**config.mk**
```make
export PLATFORM = asap7
export DESIGN_NAME = switch_debouncer
export DESIGN_NICKNAME = d
export VERILOG_FILES = /design/src/rtl/switch_debouncer_pkg.sv /design/src/rtl/debounce_channel.sv /design/src/rtl/switch_debouncer.sv
export SDC_FILE = /design/constraint.sdc
export NUM_CORES = 1
export LEC_CHECK = 0
export BUFFER_PORTS_ARGS = -buffer_cell BUFx2_ASAP7_75t_R
export CAP_MARGIN = 5
export CORE_AREA = 1 1 10.9 11.1
export CORNER = TC
export CTS_CLUSTER_DIAMETER = 30
export CTS_CLUSTER_SIZE = 14
export DETAILED_ROUTE_END_ITERATION = 8
export DIE_AREA = 0 0 11.9 12.1
export PLACE_DENSITY = 0.58
export SETUP_SLACK_MARGIN = 10.0
export SYNTH_ARGS = -nofsm -noshare
export SYNTH_HDL_FRONTEND = slang
export SYNTH_HIERARCHICAL = 1
export SYNTH_MINIMUM_KEEP_SIZE = 0
export SYNTH_SLANG_ARGS = --single-unit
```
**constraint.sdc**
```tcl
# times in ps, capacitances in fF
create_clock -name clk -period 300 [get_ports clk]
set_input_delay 75 -clock clk [delete_from_list [all_inputs] [get_ports clk]]
set_output_delay 75 -clock clk [all_outputs]
set_load 0.5 [all_outputs]
```
**src/rtl/switch_debouncer_pkg.sv**
```systemverilog
`default_nettype none
// ============================================================================
//  Module      : switch_debouncer_pkg
//  Description : Shared types and helpers for the switch debouncer: the
//                per-channel FSM state encoding, the default debounce
//                interval and the counter-width helper.
//  Revision    : 1.0  initial release
// ============================================================================
package switch_debouncer_pkg;

    // 10 ms at 100 MHz
    localparam int c_DEFAULT_DEBOUNCE_CYCLES = 1000000;

    typedef enum logic [1:0] {
        ST_LOW       = 2'd0,
        ST_WAIT_HIGH = 2'd1,
        ST_HIGH      = 2'd2,
        ST_WAIT_LOW  = 2'd3
    } debounceState_t;

    // Counter must hold values 0 .. cycles-1; sized for cycles+1 to keep a
    // width of at least 1 even when cycles == 1.
    function automatic int cntWidth(input int cycles);
        return $clog2(cycles + 1);
    endfunction

endpackage : switch_debouncer_pkg
`default_nettype wire

```
**src/rtl/debounce_channel.sv**
```systemverilog
`default_nettype none
// ============================================================================
//  Module      : debounce_channel
//  Description : One input channel: 2-flop synchroniser, debounce FSM with
//                stability counter, registered level/edge pulses and a
//                toggle latch that flips on every accepted rising edge.
//  Revision    : 1.0  initial release
// ============================================================================
module debounce_channel
    import switch_debouncer_pkg::*;
#(
    parameter int DEBOUNCE_CYCLES = c_DEFAULT_DEBOUNCE_CYCLES,
    parameter int CNT_W           = cntWidth(DEBOUNCE_CYCLES)
) (
    input  logic clk,
    input  logic rst,
    input  logic rawIn,
    output logic cleanOut,
    output logic risePulse,
    output logic fallPulse,
    output logic toggleOut
);

    localparam logic [CNT_W-1:0] c_CNT_LAST = CNT_W'(DEBOUNCE_CYCLES - 1);
    localparam logic [CNT_W-1:0] c_CNT_ONE  = CNT_W'(1);

    logic             r_syncMeta;
    logic             r_syncIn;
    debounceState_t   r_state;
    logic [CNT_W-1:0] r_cnt;
    logic             r_clean;
    logic             r_rise;
    logic             r_fall;
    logic             r_toggle;

    debounceState_t   w_stateNext;
    logic [CNT_W-1:0] w_cntNext;
    logic             w_cleanNext;
    logic             w_riseNext;
    logic             w_fallNext;
    logic             w_toggleNext;

    // Two-flop synchroniser for the asynchronous pin, nothing between stages
    always_ff @(posedge clk) begin
        if (rst) begin
            r_syncMeta <= 1'b0;
            r_syncIn   <= 1'b0;
        end else begin
            r_syncMeta <= rawIn;
            r_syncIn   <= r_syncMeta;
        end
    end

    // State, counter and output registers
    always_ff @(posedge clk) begin
        if (rst) begin
            r_state  <= ST_LOW;
            r_cnt    <= '0;
            r_clean  <= 1'b0;
            r_rise   <= 1'b0;
            r_fall   <= 1'b0;
            r_toggle <= 1'b0;
        end else begin
            r_state  <= w_stateNext;
            r_cnt    <= w_cntNext;
            r_clean  <= w_cleanNext;
            r_rise   <= w_riseNext;
            r_fall   <= w_fallNext;
            r_toggle <= w_toggleNext;
        end
    end

    // Next-state logic: a level is accepted only after it has been seen for
    // DEBOUNCE_CYCLES consecutive synchronised cycles; any reversal while
    // waiting drops back to the stable state silently.
    always_comb begin
        w_stateNext  = r_state;
        w_cntNext    = '0;
        w_cleanNext  = r_clean;
        w_riseNext   = 1'b0;
        w_fallNext   = 1'b0;
        w_toggleNext = r_toggle;
        case (r_state)
            ST_LOW: begin
                if (r_syncIn) begin
                    w_stateNext = ST_WAIT_HIGH;
                end
            end
            ST_WAIT_HIGH: begin
                if (!r_syncIn) begin
                    w_stateNext = ST_LOW;
                end else if (r_cnt == c_CNT_LAST) begin
                    w_stateNext  = ST_HIGH;
                    w_cleanNext  = 1'b1;
                    w_riseNext   = 1'b1;
                    w_toggleNext = ~r_toggle;
                end else begin
                    w_cntNext = r_cnt + c_CNT_ONE;
                end
            end
            ST_HIGH: begin
                if (!r_syncIn) begin
                    w_stateNext = ST_WAIT_LOW;
                end
            end
            ST_WAIT_LOW: begin
                if (r_syncIn) begin
                    w_stateNext = ST_HIGH;
                end else if (r_cnt == c_CNT_LAST) begin
                    w_stateNext = ST_LOW;
                    w_cleanNext = 1'b0;
                    w_fallNext  = 1'b1;
                end else begin
                    w_cntNext = r_cnt + c_CNT_ONE;
                end
            end
            default: begin
                w_stateNext = ST_LOW;
            end
        endcase
    end

    assign cleanOut  = r_clean;
    assign risePulse = r_rise;
    assign fallPulse = r_fall;
    assign toggleOut = r_toggle;

endmodule : debounce_channel
`default_nettype wire

```
**src/rtl/switch_debouncer.sv**
```systemverilog
`default_nettype none
// ============================================================================
//  Module      : switch_debouncer
//  Description : Input conditioner for slide switches and push buttons.
//                Replicates one independent debounce channel per input.
//  Revision    : 1.0  initial release
// ============================================================================
module switch_debouncer
    import switch_debouncer_pkg::*;
#(
    parameter int N_INPUTS        = 2,
    parameter int DEBOUNCE_CYCLES = c_DEFAULT_DEBOUNCE_CYCLES
) (
    input  logic                clk,
    input  logic                rst,
    input  logic [N_INPUTS-1:0] rawIn,
    output logic [N_INPUTS-1:0] cleanOut,
    output logic [N_INPUTS-1:0] risePulse,
    output logic [N_INPUTS-1:0] fallPulse,
    output logic [N_INPUTS-1:0] toggleOut
);

    localparam int CNT_W = cntWidth(DEBOUNCE_CYCLES);

    // One fully independent channel per input pin
    for (genvar i = 0; i < N_INPUTS; i++) begin : g_chan
        debounce_channel #(
            .DEBOUNCE_CYCLES (DEBOUNCE_CYCLES),
            .CNT_W           (CNT_W)
        ) u_chan (
            .clk       (clk),
            .rst       (rst),
            .rawIn     (rawIn[i]),
            .cleanOut  (cleanOut[i]),
            .risePulse (risePulse[i]),
            .fallPulse (fallPulse[i]),
            .toggleOut (toggleOut[i])
        );
    end

endmodule : switch_debouncer
`default_nettype wire

```
Word-level counts from Yosys, hierarchy flattened
Cells that the tools add are included. Widths: inputs -> output; s select.

Register bits after elaboration: 56. Input bits: 4. Output and inout port bits: 8. Word-level logic and storage cells: 98.

Add/subtract/negate cells: 2. Eq/ne operators: 24. Muxes and demuxes: 34. Bitwise logic cells: 8. Reductions and logical operators: 14.

Operators by type and width (number): $mux 20 (6); $pmux 20 s2 (2); $add 20x1->20 const B (2); $eq 20x20->1 const B (2); $mux 2 (12); $ne 2x1->1 const B (8); $pmux 2 s4 (2); $reduce_or 3->1 (4); $mux 1 (10); $reduce_and 5->1 (2); $eq 2x2->1 const B (4); $ne 2x2->1 const B (4); $not 1->1 (8); $reduce_and 4->1 (2); $ne 3x1->1 const B (2); $ne 3x3->1 const B (2); $reduce_and 3->1 (2); $eq 2x1->1 const B (2); $logic_not 2->1 (2); $pmux 1 s2 (2); $reduce_bool 2->1 (2).

Longest topological paths before layout
Gate-level depths: netlist (run 1).

Depth after elaboration: 4. Gate-level depth with buffers: 6. Depth with buffers taken out: 5.

Modules after synthesis
Netlist (run 1), hierarchy kept.

Modules (own cells, without submodules): debounce_channel (g_chan[0].u_chan) (instances 1, cells an instance 154, area each 20.470 µm², sequential area each 8.165 µm²); debounce_channel (g_chan[1].u_chan) (instances 1, cells an instance 129, area each 17.904 µm², sequential area each 8.165 µm²).

Worst setup path before layout (run 1)
No wires, ideal clock.

Path kind: register to register. From: reg g_chan[1].u_chan.r_cnt[0]. To: reg g_chan[1].u_chan.r_cnt[13]. Library setup time: 20.3 ps. Arrival time: 267.7 ps. Required time: 279.7 ps. Path slack: 12.0 ps. Stages on the path, launching flop included: 7. Buffers on the path: 1. Period minus slack after synthesis: 288.0 ps. Path through: DFFHQNx1 > OR5x2 > OR3x1 > BUFx3 > OR4x1 > NAND2x1 > AND3x1.

Word-level cells in the longest chain between the ends: 4. Elaborated cells between the ends (all ways): 6. Classes of those cells: add/sub (1); eq/ne (1); mux (4).

Ends and longest elaborated chain: from (decl) (line debounce_channel.sv:30) `logic [CNT_W-1:0] r_cnt;`; from (signal assigned) (line debounce_channel.sv:65) `r_cnt <= w_cntNext;`; $add 20x1->20 or $eq 20x20->1 (tied branches); $mux 20 * (line debounce_channel.sv:92, debounce_channel.sv:109); $mux 20 (on tied branches) (line debounce_channel.sv:107, debounce_channel.sv:90); $pmux 20 s2 * (line debounce_channel.sv:83) `case (r_state)`.

Every way passes the cells marked *; elsewhere a longest branch is shown, timed or not. A chain may end at the register's enable or synchronous reset.

Final worst setup path (run 1)
From: reg g_chan[0].u_chan.r_cnt[3]. To: reg g_chan[0].u_chan.r_cnt[1].

Word-level cells in the longest chain between the ends: 4. Elaborated cells between the ends (all ways): 5. Classes of those cells: eq/ne (1); mux (4).

Ends and longest elaborated chain (line): from (decl) (debounce_channel.sv:30); from (signal assigned) (debounce_channel.sv:65); $eq 20x20->1 * (debounce_channel.sv:92, debounce_channel.sv:109); $mux 20 * (debounce_channel.sv:92, debounce_channel.sv:109); $mux 20 (on tied branches) (debounce_channel.sv:107, debounce_channel.sv:90); $pmux 20 s2 * (debounce_channel.sv:83).

Marks and branches as above.

==> results of run 1 <==
[flip-flops by register name, indices dropped and copies added, names as in the netlist]
signal / count
g_chan.u_chan/cleanOut: 2
g_chan.u_chan/fallPulse: 2
g_chan.u_chan/r_cnt: 40
g_chan.u_chan/r_state: 4
g_chan.u_chan/r_syncIn: 2
g_chan.u_chan/r_syncMeta: 2
g_chan.u_chan/risePulse: 2
g_chan.u_chan/toggleOut: 2
[logic make-up after synthesis]
kind of cell | Yosys count | share of synthesized area
buf+inv | 41 | 0.0612
xor+xnor | 8 | 0.0334
simple gates | 150 | 0.379
flops | 56 | 0.426
compound gates | 28 | 0.101
[critical path: stages (launching register included)]
cell and delay (ps):
DFFHQNx1 68, OR5x1 70, OR4x2 55, OA31x2 36
BUFx3 32, AND2x2 25
[stage by stage]
stage               cell area (um^2)  hold slack, ps  instances
finish                          43.0            22.0        388
CTS                             43.0            20.6        388
global route                    43.0            17.7        388
floorplan                       38.4            48.6        283
global placement                42.2            48.5        380
detailed placement              42.2            49.1        380
[worst min-delay path by stage]
| stage | end | slack (ps) |
|---|---|---|
| final | g_chan[0].u_chan/r_syncMeta | 22 |
| after global routing | g_chan[0].u_chan/r_syncMeta | 18 |
| after CTS | g_chan[0].u_chan/r_syncMeta | 21 |
| after detailed placement | g_chan[1].u_chan/r_syncIn | 49 |
| after global placement | g_chan[1].u_chan/r_syncIn | 48 |
| after floorplan | g_chan[1].u_chan/r_syncIn | 49 |
[layer usage]
metal,part of all wire,vias to the layer above,track usage
M3,0.48,67,0.0986
M4,0.057,13,0.0185
M6,0,0,0
M1,-,1051,-
M7,0,-,0
M5,0.017,0,0.0145
M2,0.44,1289,0.127
[report_power, final]
| group | internal (mW) | leakage, nW | switching, mW | total (mW) |
|---|---|---|---|---|
| logic | 0.00230 | 25.3 | 0.00332 | 0.00564 |
| clock network | 0.0360 | 0.929 | 0.0754 | 0.111 |
| registers | 0.219 | 12.3 | 0.000858 | 0.220 |
[layout make-up]
| type | instances | share of cell area |
|---|---|---|
| multi-input cells | 186 | 0.458 |
| clock buffers | 6 | 0.0132 |
| well taps | 74 | 0.0502 |
| inverters | 32 | 0.0325 |
| flip-flops and latches | 56 | 0.380 |
| clock inverters | 2 | 0.00508 |
| repair buffers | 32 | 0.0613 |
[timing repair]
action                                  CTS  global route
endpoints found under the setup margin    2             1
gates resized for setup                   1             0
pin swaps                                 0             1
setup buffers                             0             0
[cell usage in the layout, fill, tap and decap left out, types with 12 or more instances in the layout]
master / count
DFFHQNx1: 56
AND2x2: 12
BUFx3: 21
BUFx2: 16
AND3x1: 30
INVx1: 32
NOR2x1: 13
NAND2x1: 22
OR3x1: 21
==> results.yml, run 1 <==
yosys:
  post_synth_num_cell_types: 35
  synth_common_cells: "56 x DFFHQNx1, 32 x INVx1, 30 x AND3x1"
  yosysTopAreaCell: "DFFHQNx1"
  synth_top_area_frac: 0.426
  synth_area_um2: 38.4
  synth_area_leaders: "DFFHQNx1 43%, AND3x1 6.8%, NAND2x1 5.0%"
  synth.most_common_cell: "DFFHQNx1"
  yosysSeqAreaShare: 0.426
  synth-seq-cells: 56
  yosysWarnings: 34
  synthArstFlopShare: 0
  syn_nets: 287
  synth_cells: 283
  synthFlopType: "DFFHQNx1"
  postSynthAreaPerCell_um2: 0.136
clock_network:
  root_buffer: "BUFx2"
  cts_tree: "done"
  clk_pin_slew_ps: 52
  cts_buffers: 5
  clock_latency_ps: 62
  htreeDepth: 2
  clk_path_buf_depth: 2
  cts.sinks: 56
  postCtsHoldBufs: 0
timing:
  final_max_slew_viol_count: 0
  setup_tns_ps: 0
  hold_viol: 0
  finalCriticalPeriod_ps: 281
  fin_skew_ps: 7.22
  rsz0062_at_grt: "no"
  min_period_over_period: 0.938
  tightest_slew_ps: 63.2
  slew_headroom: 0.802
  fmax_ghz: 3.55
  setup_slack_ps: 18.5
  setup_viol: 0
flow_run:
  maxCapViolations: 0
power:
  irDropWorstVdd_uv: 2790
  pwr_density_cell_nw_per_um2: 7840
  finalPower_uw: 337
  p_leak_nw: 38.5
grt:
  groute.usage.overall: 0.0526
  grt_max_degree: 19
  overflow: 0
  grt_pass1_wl_um: 1010
  grt_pass1_vias: 2253
setup_path:
  cp.required_ps: 369
  crit_start: "g_chan[0].u_chan/r_cnt[3]"
  path_class: "flop to flop"
  r2r-end: "g_chan[0].u_chan/r_cnt[1]"
  rr_worst_depth: 5
  critPathLaunchType: "flop"
  rr_startpoint: "g_chan[0].u_chan/r_cnt[3]"
  cp-endpoint: "g_chan[0].u_chan/r_cnt[1]"
  worstSetupEndpointType: "flop"
  rrSetupSlack_ps: 19
  worstPathMaxFanout: 11
  cp_data_arrival_time_ps: 351
placed_design:
  routabilityCongestion: 0.534
  pre_cts_slack_ps: 11.6
  dp.final_hpwl_um: 446
  io_buffer_count: 11
min_path:
  hold_path_class: "input pin to flop"
  whs_path_depth: 2
  hp-start: "rawIn[0]"
detailed_routing:
  drtAntennaViolNets: 0
  m2Wirelength_um: 261
  drt_iter0_drc: 50
  avgViaCountPerCell: 6.24
  routed-via-count: 2420
  wl_m3_um: 286
  dr_wl_m4_um: 34
  wirelength_um: 593
  drc: 0
  wire_per_inst_um: 1.53
  first_pass_iters: 4
layout:
  regArea_um2: 16.3
  n_fill_cell: 509
  nNetsFinal: 317
  layout.core_utilization: 0.438
  area_growth_pct: 12.1
  multiInputGateArea_um2: 19.7
  diodes: 0
  drive_gt1_frac: 0.280
die:
  core_um2: 98.2
  die_h_um: 12.1
  start_util: 0.391
  die_area_um2: 144
  chipWidth_um: 11.9
  pin_count: 12
  fp-row-count: 37
run_status:
  outcome: "finished clean"
(Power assumes the default switching activity.)
==> inputs of run 2 (changes only) <==
--- a/config.mk
+++ b/config.mk
@@ -7,13 +7,15 @@
 export LEC_CHECK = 0
 export BUFFER_PORTS_ARGS = -buffer_cell BUFx2_ASAP7_75t_R
 export CAP_MARGIN = 5
+export CELL_PAD_IN_SITES_DETAIL_PLACEMENT = 1
+export CELL_PAD_IN_SITES_GLOBAL_PLACEMENT = 1
 export CORE_AREA = 1 1 10.9 11.1
 export CORNER = TC
 export CTS_CLUSTER_DIAMETER = 30
 export CTS_CLUSTER_SIZE = 14
 export DETAILED_ROUTE_END_ITERATION = 8
 export DIE_AREA = 0 0 11.9 12.1
-export PLACE_DENSITY = 0.58
+export PLACE_DENSITY = 0.68
 export SETUP_SLACK_MARGIN = 10.0
 export SYNTH_ARGS = -nofsm -noshare
 export SYNTH_HDL_FRONTEND = slang
==> constraint.sdc (replaced) <==
# times in ps, capacitances in fF
create_clock -name clk -period 290 [get_ports clk]
set_input_delay 72.5 -clock clk [delete_from_list [all_inputs] [get_ports clk]]
set_output_delay 72.5 -clock clk [all_outputs]
set_load 1 [all_outputs]
==> results.yml, run 2 (synthesized netlist as in run 1, its figures left out) <==
timing:
  setup_tns_ps: 0
  setup_slack_ps: 15.9
  final_max_slew_viol_count: 0
  tightest_slew_ps: 60.5
  hold_viol: 0
  finalCriticalPeriod_ps: 274
  slew_headroom: 0.811
  setup_viol: 0
  fmax_ghz: 3.65
  fin_skew_ps: 7.13
  rsz0062_at_grt: "yes"
  min_period_over_period: 0.945
detailed_routing:
  drtAntennaViolNets: 0
  wire_per_inst_um: 1.64
  first_pass_iters: 3
  drt_iter0_drc: 49
  avgViaCountPerCell: 6.45
  wirelength_um: 656
  routed-via-count: 2586
  drc: 0
power:
  irDropWorstVdd_uv: 2620
  p_leak_nw: 41.5
  p_sw_uw: 75.4
  comb_power_share: 0.016
  netSwitchingFraction: 0.211
  p_int_uw: 282
  pwr_density_cell_nw_per_um2: 8060
  p_seq_frac: 0.637
  p_clk_frac: 0.346
layout:
  final_cell_mix: "56 x DFFHQNx1, 32 x INVx1, 32 x BUFx3"
  diodes: 0
  largest_reg_flops: 40
  layout.core_utilization: 0.452
  regMostFlops: "g_chan.u_chan/r_cnt"
  layout_commonest_cell: "DFFHQNx1"
  area_growth_pct: 15.6
  reg_top3: "g_chan.u_chan/r_cnt (40), g_chan.u_chan/r_state (4)"
  drive_gt1_frac: 0.312
  nNetsFinal: 330
clock_network:
  clock_latency_ps: 61
  cts.sinks: 56
  cts_buffers: 5
  cts_tree: "done"
  htreeDepth: 2
  clk_path_buf_depth: 2
  clk_pin_slew_ps: 51
  root_buffer: "BUFx2"
  postCtsHoldBufs: 0
grt:
  overflow: 0
  grt_max_degree: 17
  grt_pass1_vias: 2474
  grt_pass1_wl_um: 1110
  groute.usage.overall: 0.0580
setup_path:
  cp_data_arrival_time_ps: 328
  worstPathMaxFanout: 4
  cp.required_ps: 344
  worstSetupEndpointType: "flop"
  path_class: "flop to flop"
  critPathLaunchType: "flop"
placed_design:
  io_buffer_count: 11
  pre_cts_slack_ps: 3.85
  routabilityCongestion: 0.538
  dp.final_hpwl_um: 481
run_status:
  outcome: "finished clean"
die:
  chipWidth_um: 11.9
  pin_count: 12
  fp-row-count: 37
  die_area_um2: 144
  core_um2: 98.2
  die_h_um: 12.1
  start_util: 0.391
min_path:
  hold_path_class: "input pin to flop"
flow_run:
  maxCapViolations: 0
-- run 2: changes by cell type in the layout (fill, tap and decap cells not counted), sizes merged --
cell  change
INV       -2
OR3       +1
BUF      +14
-- run 2: power by group through the flow --
| stage | Clock, mW | Combinational [mW] | Sequential [mW] |
|---|---|---|---|
| finish | 0.124 | 0.00586 | 0.228 |
| global route | 0.134 | 0.00622 | 0.228 |
| CTS | 0.127 | 0.00594 | 0.228 |
| detailed placement | 0 | 0.00591 | 0.239 |
| global placement | 0 | 0.00586 | 0.239 |
| floorplan | 0 | 0.00473 | 0.238 |
-- run 2: layout make-up --
cell class,count,area (um^2)
Inverter,32,1.40
Sequential cell,56,16.3
Timing Repair Buffer,44,3.75
Multi-Input combinational cell,187,19.8
Tap cell,74,2.16
Fill cell,638,53.8
Clock buffer,8,0.889
-- run 2: path summary, 6_finish.rpt --
check                                     end                        start  slack (ps)  depth (start not counted)
setup / recovery    g_chan[1].u_chan/r_cnt[9]    g_chan[1].u_chan/r_cnt[0]          16                          6
hold / removal    g_chan[0].u_chan/r_syncMeta                     rawIn[0]          20                          2
setup reg to reg    g_chan[1].u_chan/r_cnt[9]    g_chan[1].u_chan/r_cnt[0]          16                          6
hold reg to reg     g_chan[1].u_chan/r_syncIn  g_chan[1].u_chan/r_syncMeta          48                          1
-- run 2: metal layers --
metal / track usage / wire length [um] / part of all wire
M2: 0.137 / 295 / 0.45
M3: 0.111 / 317 / 0.48
M4: 0.0168 / 28 / 0.043
M5: 0.0193 / 15 / 0.023
M6: 0 / 0 / 0
M7: 0 / 0 / 0
-- run 2: per-stage QoR --
stage | cell area (um^2) | hold WS [ps] | std cells | total power [mW]
after floorplan | 38.4 | 48.6 | 283 | 0.243
after global placement | 42.5 | 49.2 | 383 | 0.244
after detailed placement | 42.5 | 49.3 | 383 | 0.244
after CTS | 43.4 | 17.9 | 391 | 0.361
after global routing | 44.4 | 13.2 | 401 | 0.368
final | 44.4 | 20.4 | 401 | 0.357
-- run 2: repair_timing --
action                                  in CTS  in global routing
cloned                                       0                  1
endpoints found under the setup margin       8                 10
pin swaps                                    0                  4
setup buffers                                0                  9
gates resized for setup                      2                  1
-- run 2: critical path, stage by stage (launching register included) --
cell	delay, ps
DFFHQNx1	63
OR5x2	65
BUFx3	26
OR3x1	37
OR3x1	36
NAND2x1	13
AND3x1	25
==> inputs of run 3 (changes only) <==
--- a/config.mk
+++ b/config.mk
@@ -15,6 +15,7 @@
 export CTS_CLUSTER_SIZE = 14
 export DETAILED_ROUTE_END_ITERATION = 8
 export DIE_AREA = 0 0 11.9 12.1
+export MAX_ROUTING_LAYER = M5
 export PLACE_DENSITY = 0.68
 export SETUP_SLACK_MARGIN = 10.0
 export SYNTH_ARGS = -nofsm -noshare
==> results.yml, run 3 (synthesized netlist as in run 1, its figures left out) <==
layout:
  largest_reg_flops: 40
  multiInputGateArea_um2: 19.8
  layout.cells.non_filler: 400
  final_area_um2: 44.2
  drive_gt1_frac: 0.310
  regMostFlops: "g_chan.u_chan/r_cnt"
  nNetsFinal: 329
  n_fill_cell: 625
  regArea_um2: 16.3
  area_growth_pct: 15.1
  layout.core_utilization: 0.450
  reg_top3: "g_chan.u_chan/r_cnt (40), g_chan.u_chan/r_state (4)"
  diodes: 0
  layout_commonest_cell: "DFFHQNx1"
  final_cell_mix: "56 x DFFHQNx1, 32 x INVx1, 31 x BUFx3"
placed_design:
  dp.cells: 383
  pre_cts_slack_ps: 4.55
  dpl_cell_area_um2: 42.5
  dp.final_hpwl_um: 487
  routabilityCongestion: 0.572
  io_buffer_count: 11
run_status:
  outcome: "finished clean"
setup_path:
  cp_cell_sequence: "OR5x2, BUFx3, OR3x1, OR3x1, NAND2x1, AND3x1"
  critPathLaunchType: "flop"
  cpMostUsedCell: "OR3x1"
  cp_data_arrival_time_ps: 333
  cpPeakStageDelay_ps: 66
  crit_family: "simple AND/OR/NAND/NOR gates"
  worstSetupEndpointType: "flop"
  path_class: "flop to flop"
  slowest_stage: "OR5x2"
  worst-path-buf-inv: 1
  worstPathMaxFanout: 4
  cp.required_ps: 345
detailed_routing:
  routed-via-count: 2525
  drtAntennaViolNets: 0
  wire_per_inst_um: 1.64
  drc: 0
  avgViaCountPerCell: 6.31
  wirelength_um: 655
  first_pass_iters: 3
  drt_iter0_drc: 31
grt:
  grt_pass1_wl_um: 1080
  groute.usage.overall: 0.0738
  overflow: 0
  grt_pass1_vias: 2441
  grt_max_degree: 19
timing:
  final_max_slew_viol_count: 0
  setup_tns_ps: 0
  fmax_ghz: 3.60
  fin_skew_ps: 7.71
  rsz0062_at_grt: "yes"
  slew_headroom: 0.812
  finalCriticalPeriod_ps: 277
  hold_ws_ps: 20.2
  hold_viol: 0
  min_period_over_period: 0.957
  setup_slack_ps: 12.5
  tightest_slew_ps: 60.2
  setup_viol: 0
power:
  finalPower_uw: 349
  p_leak_nw: 41.1
  pwr_density_cell_nw_per_um2: 7900
  irDropWorstVdd_uv: 2460
die:
  die_h_um: 12.1
  start_util: 0.391
  die_area_um2: 144
  pin_count: 12
  fp-row-count: 37
  core_um2: 98.2
  chipWidth_um: 11.9
flow_run:
  maxCapViolations: 0
clock_network:
  postCtsHoldBufs: 0
  clock_latency_ps: 63
  cts_buffers: 5
  cts.sinks: 56
  htreeDepth: 2
  root_buffer: "BUFx2"
  clk_pin_slew_ps: 56
  cts_tree: "done"
  clk_path_buf_depth: 2
min_path:
  hold_path_class: "input pin to flop"
run 3: cell count changes in the layout (fill, tap and decap cells not counted), sizes merged:
cell	delta
INV	+2
BUF	-3
run 3: cell type report:
class                      instances  area share
multi-input combinational        187       0.449
sequential                        56       0.370
timing repair buffer              43      0.0829
tap                               74      0.0489
inverter                          32      0.0317
clock buffer                       6      0.0129
clock inverter                     2     0.00495
run 3: what timing repair did:
| action | CTS | global route |
|---|---|---|
| pin swaps | 0 | 2 |
| gates resized for setup | 2 | 1 |
| setup buffers | 1 | 7 |
| cloned | 0 | 1 |
| setup endpoints to repair | 9 | 12 |
run 3: final timing paths:
check | startpoint | endpoint | slack, ps | depth (start not counted)
setup / recovery | g_chan[1].u_chan/r_cnt[4] | g_chan[1].u_chan/r_cnt[9] | 13 | 6
hold / removal | rawIn[1] | g_chan[1].u_chan/r_syncMeta | 20 | 2
setup reg to reg | g_chan[1].u_chan/r_cnt[4] | g_chan[1].u_chan/r_cnt[9] | 13 | 6
hold reg to reg | g_chan[1].u_chan/r_syncMeta | g_chan[1].u_chan/r_syncIn | 48 | 1
run 3: metal layers:
metal | global-route usage | wire, um | vias up | part of all wire
M1 | - | - | 1077 | -
M2 | 0.133 | 296 | 1381 | 0.45
M3 | 0.111 | 323 | 55 | 0.49
M4 | 0.0182 | 26 | 12 | 0.040
M5 | 0.0134 | 9 | 0 | 0.014
M6 | - | 0 | 0 | 0
M7 | - | 0 | - | 0
run 3: power breakdown:
group / internal [mW] / total, mW / switching [mW]
Clock: 0.0373 / 0.115 / 0.0776
Sequential: 0.227 / 0.228 / 0.000878
Combinational: 0.00238 / 0.00586 / 0.00345
Total: 0.267 / 0.349 / 0.0819
run 3: worst register-to-register path, stage delays in order, from the launching register on:
cell	delay [ps]
DFFHQNx1	63
OR5x2	66
BUFx3	27
OR3x1	39
OR3x1	37
NAND2x1	13
AND3x1	25
